$ cat config.mk
export PLATFORM = ihp-sg13g2
export DESIGN_NAME = tx_router_param
export DESIGN_NICKNAME = d
export VERILOG_FILES = /design/src/rtl/tx_router_param.sv
export SDC_FILE = /design/constraint.sdc
export NUM_CORES = 1
export LEC_CHECK = 0
export BUFFER_PORTS_ARGS = -buffer_cell sg13g2_buf_1
export CORE_ASPECT_RATIO = 1.25
export CORE_UTILIZATION = 54
export CTS_CLUSTER_DIAMETER = 120
export DETAILED_ROUTE_END_ITERATION = 10
export HOLD_SLACK_MARGIN = 0.08
export PLACE_DENSITY = 0.84
export SYNTH_ARGS = -nofsm -noshare
export SYNTH_HDL_FRONTEND = slang
export SYNTH_SLANG_ARGS = --single-unit
$ cat constraint.sdc
create_clock -name clk -period 1.37 [get_ports clk]
set_input_delay 0.411 -clock clk [delete_from_list [all_inputs] [get_ports clk]]
set_output_delay 0.411 -clock clk [all_outputs]
set_load 0.01 [all_outputs]
$ cat src/rtl/tx_router_param.sv
// tx_router_param: input FIFO routed by the word's top select bits into
// per-destination FIFOs, with programmable thresholds and a control FSM.
module tx_router_param #(
    parameter int DATA_WIDTH = 6,
    parameter int ADDR_WIDTH = 2,
    parameter int SEL_WIDTH  = 1,
    localparam int NUM_DEST  = 2**SEL_WIDTH,
    localparam int CW        = ADDR_WIDTH + 1
) (
    input  logic                           clk,
    input  logic                           reset,
    input  logic                           init,
    input  logic                           wr_enable,
    input  logic [DATA_WIDTH-1:0]          data_in,
    input  logic [CW-1:0]                  umbral_alto,
    input  logic [CW-1:0]                  umbral_bajo,
    input  logic [NUM_DEST-1:0]            pop,
    output logic [NUM_DEST*DATA_WIDTH-1:0] data_out,
    output logic [NUM_DEST-1:0]            valid_out,
    output logic [NUM_DEST-1:0]            empty,
    output logic [NUM_DEST-1:0]            almost_full,
    output logic [NUM_DEST-1:0]            almost_empty,
    output logic                           pause_out,
    output logic                           error_out,
    output logic                           active_out,
    output logic                           idle_out
);

    localparam int DEPTH = 2**ADDR_WIDTH;
    localparam logic [CW-1:0] FULL = CW'(DEPTH);

    localparam logic [2:0] S_RESET  = 3'd0;
    localparam logic [2:0] S_INIT   = 3'd1;
    localparam logic [2:0] S_IDLE   = 3'd2;
    localparam logic [2:0] S_ACTIVE = 3'd3;
    localparam logic [2:0] S_ERROR  = 3'd4;

    logic [2:0] state_q, state_d;
    logic       err_q, act_q, idle_q;
    logic [CW-1:0] alto_q, bajo_q;

    logic [DATA_WIDTH-1:0] in_mem_q [DEPTH];
    logic [ADDR_WIDTH-1:0] in_wp_q, in_rp_q;
    logic [CW-1:0]         in_cnt_q;

    logic [DATA_WIDTH-1:0] d_mem_q [NUM_DEST][DEPTH];
    logic [ADDR_WIDTH-1:0] d_wp_q  [NUM_DEST];
    logic [ADDR_WIDTH-1:0] d_rp_q  [NUM_DEST];
    logic [CW-1:0]         d_cnt_q [NUM_DEST];

    logic [NUM_DEST*DATA_WIDTH-1:0] dout_q;
    logic [NUM_DEST-1:0]            valid_q;

    logic                 wr_st, wr_acc, ovf, xfer, all_zero;
    logic [SEL_WIDTH-1:0] hsel;
    logic [NUM_DEST-1:0]  push, rd;

    // Fullness is judged on the pre-edge count, before any transfer-pop.
    assign wr_st  = (state_q == S_IDLE) || (state_q == S_ACTIVE);
    assign wr_acc = wr_st && wr_enable && (in_cnt_q != FULL);
    assign ovf    = wr_st && wr_enable && (in_cnt_q == FULL);

    assign hsel = in_mem_q[in_rp_q][DATA_WIDTH-1 -: SEL_WIDTH];
    assign xfer = (in_cnt_q != '0) && !almost_full[hsel]
                  && (d_cnt_q[hsel] != FULL);

    always_comb begin
        empty        = '0;
        almost_full  = '0;
        almost_empty = '0;
        rd           = '0;
        all_zero     = (in_cnt_q == '0);
        for (int d = 0; d < NUM_DEST; d++) begin
            empty[d]        = (d_cnt_q[d] == '0);
            almost_full[d]  = (d_cnt_q[d] >= alto_q);
            almost_empty[d] = (d_cnt_q[d] <= bajo_q);
            rd[d]           = pop[d] && (d_cnt_q[d] != '0);
            all_zero        = all_zero && (d_cnt_q[d] == '0);
        end
    end

    always_comb begin
        push = '0;
        for (int d = 0; d < NUM_DEST; d++) begin
            push[d] = xfer && (hsel == SEL_WIDTH'(d));
        end
    end

    always_comb begin
        state_d = state_q;
        case (state_q)
            S_RESET:  if (init) state_d = S_INIT;
            S_INIT:   if (!init) state_d = S_IDLE;
            S_IDLE: begin
                if (init)        state_d = S_INIT;
                else if (ovf)    state_d = S_ERROR;
                else if (wr_acc) state_d = S_ACTIVE;
            end
            S_ACTIVE: begin
                if (ovf)                       state_d = S_ERROR;
                else if (all_zero && !wr_acc)  state_d = S_IDLE;
            end
            S_ERROR:  state_d = S_ERROR;
            default:  state_d = S_RESET;
        endcase
    end

    always_ff @(posedge clk) begin
        if (reset) begin
            state_q  <= S_RESET;
            err_q    <= 1'b0;
            act_q    <= 1'b0;
            idle_q   <= 1'b0;
            alto_q   <= FULL;
            bajo_q   <= '0;
            in_wp_q  <= '0;
            in_rp_q  <= '0;
            in_cnt_q <= '0;
            dout_q   <= '0;
            valid_q  <= '0;
            for (int d = 0; d < NUM_DEST; d++) begin
                d_wp_q[d]  <= '0;
                d_rp_q[d]  <= '0;
                d_cnt_q[d] <= '0;
            end
        end else begin
            state_q <= state_d;
            err_q   <= (state_d == S_ERROR);
            act_q   <= (state_d == S_ACTIVE);
            idle_q  <= (state_d == S_IDLE);
            if (state_q == S_INIT) begin
                alto_q <= umbral_alto;
                bajo_q <= umbral_bajo;
            end
            if (wr_acc) in_wp_q <= in_wp_q + ADDR_WIDTH'(1);
            if (xfer)   in_rp_q <= in_rp_q + ADDR_WIDTH'(1);
            in_cnt_q <= in_cnt_q + CW'(wr_acc) - CW'(xfer);
            valid_q  <= rd;
            for (int d = 0; d < NUM_DEST; d++) begin
                if (push[d]) d_wp_q[d] <= d_wp_q[d] + ADDR_WIDTH'(1);
                if (rd[d]) begin
                    d_rp_q[d] <= d_rp_q[d] + ADDR_WIDTH'(1);
                    dout_q[d*DATA_WIDTH +: DATA_WIDTH] <= d_mem_q[d][d_rp_q[d]];
                end
                d_cnt_q[d] <= d_cnt_q[d] + CW'(push[d]) - CW'(rd[d]);
            end
        end
    end

    always_ff @(posedge clk) begin
        if (wr_acc) in_mem_q[in_wp_q] <= data_in;
        for (int d = 0; d < NUM_DEST; d++) begin
            if (push[d]) d_mem_q[d][d_wp_q[d]] <= in_mem_q[in_rp_q];
        end
    end

    assign data_out   = dout_q;
    assign valid_out  = valid_q;
    assign pause_out  = (in_cnt_q >= alto_q);
    assign error_out  = err_q;
    assign active_out = act_q;
    assign idle_out   = idle_q;

endmodule

==> flow_summary.ini, run 1 <==
[outcome]
status = complete, but fails checks
violations = fanout limit, setup timing

[timing]
maxSlewViolCount = 0
clock-skew-final_ns = 0.00863
final_hold_viol_count = 0
fin_tns_setup_ns = -2.62
max_slew_margin_pct = 85.9
clock.fmax_mhz = 679
holdWs_ns = 0.212
setup_viol = 53
drv_fanout = 1
rsz0062_at_grt = yes
finalCritPeriodShare_pct = 108
setup_ws_ns = -0.104
worst_pin_slew_ns = 0.353
final.min_clock_period_ns = 1.47

[floorplan]
coreArea_um2 = 18700
nWellTaps = 0
die_area_um2 = 30400
initial_core_util_pct = 55.8
ios = 42
die_x_um = 159
rows = 40
die_h_um = 190

[global_route]
grt_first_pass_wirelength_um = 29200
gr-total-overflow = 0
antenna_found_initial = 0
grt_usage_pct = 8.39
grt_pass1_vias = 4391
grt_max_degree = 17

[final_layout]
fill_cells = 684
multi_input_area_um2 = 4150
fin_area_um2 = 13800
regArea_um2 = 5900
fin_cells = 752
diodes = 0
fin_util_pct = 73.5
drive_gt1_share_pct = 17.0
nets = 764
area_growth_pct = 31.7

[pwr]
p_total_mw = 11.7
max-vdd-ir-drop_uv = 18500
leakagePower_nw = 436
p_per_area_nw_per_um2 = 848

[critical_path]
worstPathCellList = buf_2 > nor2_2 > a221oi_1 > a22oi_1 > buf_1 > or3_2 > nor3_2 > buf_8 > mux2_1
max_stage_delay_ns = 0.21
critPathLaunchType = flop
cp.arrival_ns = 1.71
required_ns = 1.61
crit_type = reg2reg
cp_max_fo = 5
slowest_stage = or3_2
critPathCaptureType = flop

[yosys]
synth_cells = 492
netlist_area_um2 = 10400
yosysWarnings = 1
synth.ff_latch_count = 120
yosysUniqueCellTypes = 35
synthFlopType = dfrbpq_1
avgSynthCellArea_um2 = 21.2
yosysSeqAreaShare_pct = 56.3

[clocking]
cts_hold_buf = 0
cts_max_level = 5
cts_tree = done
clk_latency_ns = 0.36
cts_num_sinks = 120
cts-root-buf = buf_8
clk_pin_slew_worst_paths_ns = 0.02
cts_buffers = 49
clockBufferDepth = 3

[place]
portBuffers = 41
gp_congestion = 0.466
dpl.hpwl_um = 13100
post-place-ws_ns = -0.00666
placed_area_um2 = 11800
dp.cells = 666

[detailed_routing]
vias = 4338
drt_iter0_markers = 291
route.detailed.drc = 0
ant_nets = 0
routed_wl_um = 19000
detail_route.wl_per_cell_um = 25.3
drt_first_pass_iters = 4
via_per_inst = 5.77

[worst_hold_path]
hp-class = in2reg

[flow_run]
drv_cap = 0
sequential cells by signal, indices dropped and copies added, names as in the netlist, named ones only:
signal,flops
d_rp_q,4
state_q,3
bajo_q,3
d_mem_q,48
data_out,12
in_mem_q,24
in_cnt_q,3
active_out,1
in_rp_q,2
d_wp_q,4
idle_out,1
d_cnt_q,6
in_wp_q,2
alto_q,3
valid_out,2
cells in the mapped netlist (3+ instances only):
| cell type | instances | area [um2] |
|---|---|---|
| mux4_1 | 18 | 686 |
| o21ai_1 | 11 | 99.8 |
| or2_1 | 8 | 72.6 |
| a22oi_1 | 8 | 86.8 |
| mux2_1 | 66 | 1200 |
| a21o_1 | 3 | 38.1 |
| a221oi_1 | 5 | 72.6 |
| nand4_1 | 4 | 43.5 |
| dfrbpq_1 | 120 | 5880 |
| nor3_2 | 9 | 147 |
| nand2_1 | 44 | 319 |
| nor3_1 | 6 | 54.4 |
| nor2_1 | 29 | 210 |
| nand3_1 | 6 | 54.4 |
| buf_1 | 30 | 218 |
| a21oi_1 | 33 | 299 |
| buf_2 | 7 | 63.5 |
| nor4_1 | 3 | 32.7 |
| inv_1 | 19 | 103 |
| nand3b_1 | 5 | 63.5 |
| xnor2_1 | 11 | 160 |
| nand2b_1 | 17 | 154 |
| nor2b_1 | 11 | 99.8 |
| or3_1 | 3 | 38.1 |
worst max-delay path: cells and delay by family, from the launching register on:
family	cells	cell delay, ns
AOI/OAI and AO/OA	2	0.31
DFF	1	0.20
muxes	1	0.16
and+or+nand+nor	3	0.38
buffers and inverters	3	0.31
layer usage:
layer | global-route usage [%] | routed length [um] | part of all wire [%]
Metal3 | 10.7 | 6680 | 35
Metal5 | 0 | 20 | 0.11
Metal4 | 0.255 | 1060 | 5.6
Metal2 | 24.4 | 11300 | 59
placed cells by master (no fill, tap or decap), drive strengths merged, types with 3 or more instances in the layout:
cell	Yosys	final
buf	41	174
tiehi	1	120
dfrbpq	120	120
mux2	66	66
nand2	44	44
a21oi	33	33
nor2	31	31
inv	19	27
mux4	18	18
nand2b	18	18
nor3	15	15
o21ai	11	11
xnor2	11	11
nor2b	11	11
a22oi	8	8
or2	8	8
nand3	6	6
nand3b	5	5
a221oi	5	5
nor4	4	4
nand4	4	4
a21o	3	3
or3	3	3
final timing paths:
check,from,to,slack [ns],depth (start not counted)
worst min register to register,d_mem_q[0][23],d_mem_q[0][23],0.27,1
worst min-delay path,umbral_alto[1],alto_q[1],0.21,3
worst max-delay path,d_cnt_q[0][1],d_mem_q[0][13],-0.10,9
worst max register to register,d_cnt_q[0][1],d_mem_q[0][13],-0.10,9
where the power goes:
| part | internal, mW | switching, mW | total (mW) |
|---|---|---|---|
| sequential | 5.32 | 0.193 | 5.51 |
| clock | 3.47 | 1.35 | 4.82 |
| combinational | 0.729 | 0.606 | 1.34 |
area by class of cell:
cell class | instances | area share, %
multi-input cells | 311 | 30.2
repair buffers | 125 | 8.57
flip-flops and latches | 120 | 42.9
inverters | 19 | 0.791
clock buffers | 49 | 10.9
clock inverters | 8 | 0.316
tie cells | 120 | 6.33
cell families after synthesis:
kind of cell              after synthesis  share of synthesized area [%]
other                                   1                         0.0695
xor gates and xnor gates               13                           1.81
muxes                                  84                           18.0
AOI/OAI and AO/OA                      60                           5.71
and+or+nand+nor                       154                           13.5
DFF                                   120                           56.3
buffers and inverters                  60                           4.62
timing repair:
item                       4_1_cts  5_1_grt
pin swaps                        9       19
gates resized for setup         32       23
setup endpoints to repair       31       67
setup buffers                   16       17
Note: power is estimated with default switching activity, not from simulation.
==> run 2, diff against run 1 <==
BUFFER_PORTS_ARGS = unset   (was -buffer_cell sg13g2_buf_1)
CAP_MARGIN = 20   (was unset)
CORE_MARGIN = 20   (was unset)
CORE_UTILIZATION = 56   (was 54)
DONT_BUFFER_PORTS = 1   (was unset)
==> run 2 against run 1 <==
Power decreased by 1.0%. Critical path type unchanged. Largest power group unchanged. First-iteration DRC count rose by 4.8%. Register-to-register slack is essentially flat. Fmax is 0.11% lower. Global-route usage is 0.37 points lower. Die area increased by 2.9%. Worst hold slack got worse by 0.11 ns. Design area decreased by 4.2%. The run still ends with fanout limit, setup timing unresolved. Clock power hardly changed. Clock skew shrank 0.0026 ns. Combinational power shrank 9.7%.
==> flow_summary.ini, run 2 (synthesis gave the netlist of run 1 again) <==
[clocking]
clockBufferDepth = 3
cts_max_level = 5
clk_pin_slew_worst_paths_ns = 0.02
cts_tree = done
clk_latency_ns = 0.36
cts_num_sinks = 120
cts_hold_buf = 0
cts_buffers = 49
cts-root-buf = buf_8

[final_layout]
final_cell_mix = tiehi, dfrbpq_1, mux2_1
drive_gt1_share_pct = 15.7
nets = 701
area_growth_pct = 26.2
final_common_cell = tiehi
fin_cells = 689
diodes = 0
largest_reg_flops = 48

[pwr]
max-vdd-ir-drop_uv = 11100
p_int_mw = 9.44
combPwrFrac_pct = 10.4
leakagePower_nw = 411
p_switching_mw = 2.11
p_total_mw = 11.5
clockPowerShare_pct = 41.8
p_sw_share_pct = 18.2
p_seq_share_pct = 47.7
p_per_area_nw_per_um2 = 876

[timing]
setup_ws_ns = -0.105
drv_fanout = 1
clock.fmax_mhz = 678
final_hold_viol_count = 0
setup_viol = 33
rsz0062_at_grt = yes
finalCritPeriodShare_pct = 108
max_slew_margin_pct = 84.8
clock-skew-final_ns = 0.00606
worst_pin_slew_ns = 0.380
final.min_clock_period_ns = 1.48
maxSlewViolCount = 0

[detailed_routing]
drt_first_pass_iters = 4
ant_nets = 0
drt_iter0_markers = 305
routed_wl_um = 18500
vias = 4144
route.detailed.drc = 0
detail_route.wl_per_cell_um = 26.9
via_per_inst = 6.01

[critical_path]
r2r_slack_ns = -0.11
cp_num_buf_inv = 2
crit_type = reg2reg
required_ns = 1.60
cp.depth = 8
reg2reg_depth = 8
cp_top_family = simple AND/OR/NAND/NOR gates
r2r_start = d_cnt_q[0][1]
max_stage_delay_ns = 0.24
cp_max_fo = 6
critPathCaptureType = flop
cp.arrival_ns = 1.71
slowest_stage = or3_2
critPathLaunchType = flop
worstPathCellList = buf_2 > nor2_2 > a221oi_1 > a22oi_1 > or3_2 > nor3_2 > buf_8 > mux2_1
timing.rr.end = d_mem_q[0][10]

[place]
portBuffers = 0
dpl.hpwl_um = 12100
gp_congestion = 0.472
dp.cells = 612

[floorplan]
initial_core_util_pct = 58.1
coreArea_um2 = 18000
nWellTaps = 0
die_x_um = 162
die_h_um = 193
ios = 42
rows = 39
die_area_um2 = 31200

[global_route]
grt_usage_pct = 8.02
antenna_found_initial = 0
gr-total-overflow = 0
grt_pass1_vias = 4162
grt_first_pass_wirelength_um = 28300
grt_max_degree = 49

[outcome]
status = complete, but fails checks
violations = fanout limit, setup timing

[flow_run]
drv_cap = 0

[worst_hold_path]
hp-start = reset
hp-class = in2reg
holdPathEnd = bajo_q[0]
worstHoldPathCells = 1
==> run 2: repair_timing <==
action / 4_1_cts / 5_1_grt
setup endpoints to repair: 30 / 65
setup buffers: 12 / 8
gates resized for setup: 24 / 12
pin swaps: 14 / 16
==> run 2: area by class of cell <==
| class | instances | area (um2) |
|---|---|---|
| sequential | 120 | 5890 |
| inverter | 19 | 111 |
| tie | 120 | 871 |
| clock inverter | 8 | 43.5 |
| multi-input combinational | 311 | 4150 |
| timing repair buffer | 62 | 611 |
| fill | 672 | 4790 |
| clock buffer | 49 | 1500 |
==> run 2: worst max path at each step <==
stage / startpoint / endpoint / slack [ns]
final: d_cnt_q[0][1] / d_mem_q[0][10] / -0.11
after global routing: d_cnt_q[0][1] / d_mem_q[0][10] / -0.18
after CTS: d_cnt_q[0][1] / almost_empty[0] / -0.07
after detailed placement: d_cnt_q[0][0] / d_mem_q[0][16] / -0.12
after global placement: d_cnt_q[0][0] / d_mem_q[0][14] / -0.002
after floorplan: d_cnt_q[0][0] / d_mem_q[0][18] / 0.002
==> run 2: per-layer routing <==
layer   wire, um  part of all wire, %  up-vias  global-route usage (%)
Metal1         -                    -     2100                       -
Metal2     10800                   59     1865                    23.2
Metal3      6470                   35      174                    10.2
Metal4      1160                  6.3        5                   0.340
Metal5        38                 0.21        -                       0
==> run 2: per-stage QoR <==
step                setup TNS [ns]  setup WS (ns)  hold WS, ns  cell area (um2)  util, %
global placement           -0.0102       -0.00195        0.266            11300     62.9
finish                       -2.09         -0.105        0.106            13200     73.4
CTS                         -0.344        -0.0735        0.100            13100     72.7
detailed placement           -1.45         -0.122        0.272            11300     62.9
global route                 -5.04         -0.179       0.0970            13200     73.4
floorplan                        0        0.00239        0.254            11300        -
==> run 2: power by group through the flow <==
| stage | Combinational (mW) | Clock (mW) | Sequential, mW |
|---|---|---|---|
| after global routing | 1.30 | 5.05 | 5.54 |
| after CTS | 1.14 | 4.85 | 5.51 |
| final | 1.21 | 4.83 | 5.51 |
| after floorplan | 0.996 | 0 | 5.44 |
| after detailed placement | 1.09 | 0 | 5.54 |
| after global placement | 1.06 | 0 | 5.52 |
==> run 3, diff against run 2 <==
SETUP_SLACK_MARGIN = 0.3   (was unset)
==> run 3 against run 2 <==
The run still ends with fanout limit, setup timing unresolved. Core utilization rose by 3.6 points. Sequential cell count unchanged. Clock skew is 0.0092 ns higher. Largest cell class unchanged. Highest routed layer unchanged.
==> flow_summary.ini, run 3 (synthesis gave the netlist of run 1 again) <==
[outcome]
status = complete, but fails checks
violations = fanout limit, setup timing

[place]
gp_congestion = 0.479
dpl.hpwl_um = 12200
portBuffers = 0
dp.cells = 607

[detailed_routing]
drt_iter0_markers = 325
detail_route.wl_per_cell_um = 29.9
ant_nets = 0
route.detailed.drc = 0
via_per_inst = 6.14
drt_first_pass_iters = 4
routed_wl_um = 21400
vias = 4405

[final_layout]
fill_cells = 602
area_growth_pct = 32.4
fin_util_pct = 76.9
regArea_um2 = 5900
final_common_cell = tiehi
multi_input_area_um2 = 4260
largest_reg_flops = 48
nets = 728
final_cell_mix = tiehi, dfrbpq_1, mux2_1
fin_cells = 717
drive_gt1_share_pct = 23.7
diodes = 0

[critical_path]
critPathCaptureType = flop
crit_type = reg2reg
cp.arrival_ns = 1.74
critPathLaunchType = flop
r2r_start = d_cnt_q[0][0]
setup.worst_path.end = d_mem_q[0][10]
reg2reg_depth = 7
cp-startpoint = d_cnt_q[0][0]
cp_max_fo = 5
r2r_slack_ns = -0.13
timing.rr.end = d_mem_q[0][10]
required_ns = 1.61

[pwr]
combPwrFrac_pct = 11.8
p_switching_mw = 2.24
p_int_mw = 9.56
p_seq_share_pct = 46.8
max-vdd-ir-drop_uv = 12200
leakagePower_nw = 394
clockPowerShare_pct = 41.4
p_per_area_nw_per_um2 = 853
p_total_mw = 11.8
p_sw_share_pct = 19.0

[clocking]
clockBufferDepth = 3
cts-root-buf = buf_8
cts_max_level = 5
cts_num_sinks = 120
cts_buffers = 49
clk_latency_ns = 0.37
clk_pin_slew_worst_paths_ns = 0.03
cts_hold_buf = 0
cts_tree = done

[global_route]
grt_first_pass_wirelength_um = 30200
antenna_found_initial = 0
grt_max_degree = 49
grt_usage_pct = 8.65
gr-total-overflow = 0
grt_pass1_vias = 4334

[timing]
clock-skew-final_ns = 0.0153
finalCritPeriodShare_pct = 110
worst_pin_slew_ns = 0.376
drv_fanout = 1
clock.fmax_mhz = 665
fin_tns_setup_ns = -3.63
final_hold_viol_count = 0
setup_viol = 39
setup_ws_ns = -0.134
maxSlewViolCount = 0
rsz0062_at_grt = yes
max_slew_margin_pct = 85.0
final.min_clock_period_ns = 1.50

[worst_hold_path]
worstHoldPathCells = 1
hp-class = in2reg

[floorplan]
ios = 42
die_area_um2 = 31200
initial_core_util_pct = 58.1
rows = 39
die_h_um = 193
coreArea_um2 = 18000
die_x_um = 162
nWellTaps = 0

[flow_run]
drv_cap = 0
==> run 3: cell count changes in the layout (fill, tap and decap cells not counted), sizes merged <==
cell  change
buf      +28
==> run 3: power by group through the flow <==
stage / combinational (mW) / clock, mW / sequential (mW)
floorplan: 1.00 / 0 / 5.44
global placement: 1.06 / 0 / 5.53
detailed placement: 1.10 / 0 / 5.55
CTS: 1.24 / 4.86 / 5.52
global route: 1.49 / 5.09 / 5.55
finish: 1.39 / 4.88 / 5.52
==> run 3: through the flow <==
step                      worst slack [ns]  cell area (um2)  hold WS, ns
after global placement             -0.0492            11300        0.266
after global routing                -0.232            13800       0.0776
final                               -0.134            13800       0.0958
after CTS                          -0.0997            13400        0.115
after floorplan                     0.0183            11400        0.254
after detailed placement            -0.100            11300        0.274
==> run 3: worst max-delay path: stages (launching register included) <==
cell,delay (ns)
dfrbpq_2,0.20
nand2b_2,0.12
a221oi_1,0.20
a22oi_1,0.16
or3_2,0.28
nor3_2,0.11
buf_2,0.13
mux2_1,0.17
==> run 3: repair_timing <==
item                                    in CTS  in global routing
cloned                                       0                  0
endpoints found under the setup margin     108                118
setup buffers                               34                 18
pin swaps                                   20                 30
resized for setup                           57                 56
==> run 3: area by class of cell <==
cell class                 instances  area share, %
clock inverter                     8          0.315
sequential                       120           42.7
clock buffer                      50           10.9
timing repair buffer              89           8.15
multi-input combinational        311           30.8
inverter                          19          0.827
tie                              120           6.30
==> run 3: per-layer routing <==
layer | up-vias | global-route usage, % | wire length (um)
Metal1 | 2142 | - | -
Metal2 | 1997 | 24.7 | 12400
Metal3 | 262 | 11.2 | 7230
Metal4 | 4 | 0.576 | 1720
Metal5 | - | 0 | 34
==> run 3: worst min path at each step <==
stage	end	slack, ns	from
3_3_place_gp	d_mem_q[0][23]	0.27	d_mem_q[0][23]
2_1_floorplan	d_mem_q[0][17]	0.25	d_mem_q[0][17]
4_1_cts	alto_q[1]	0.11	reset
3_5_place_dp	d_mem_q[0][23]	0.27	d_mem_q[0][23]
5_1_grt	alto_q[1]	0.08	reset
6_report	bajo_q[0]	0.1	reset
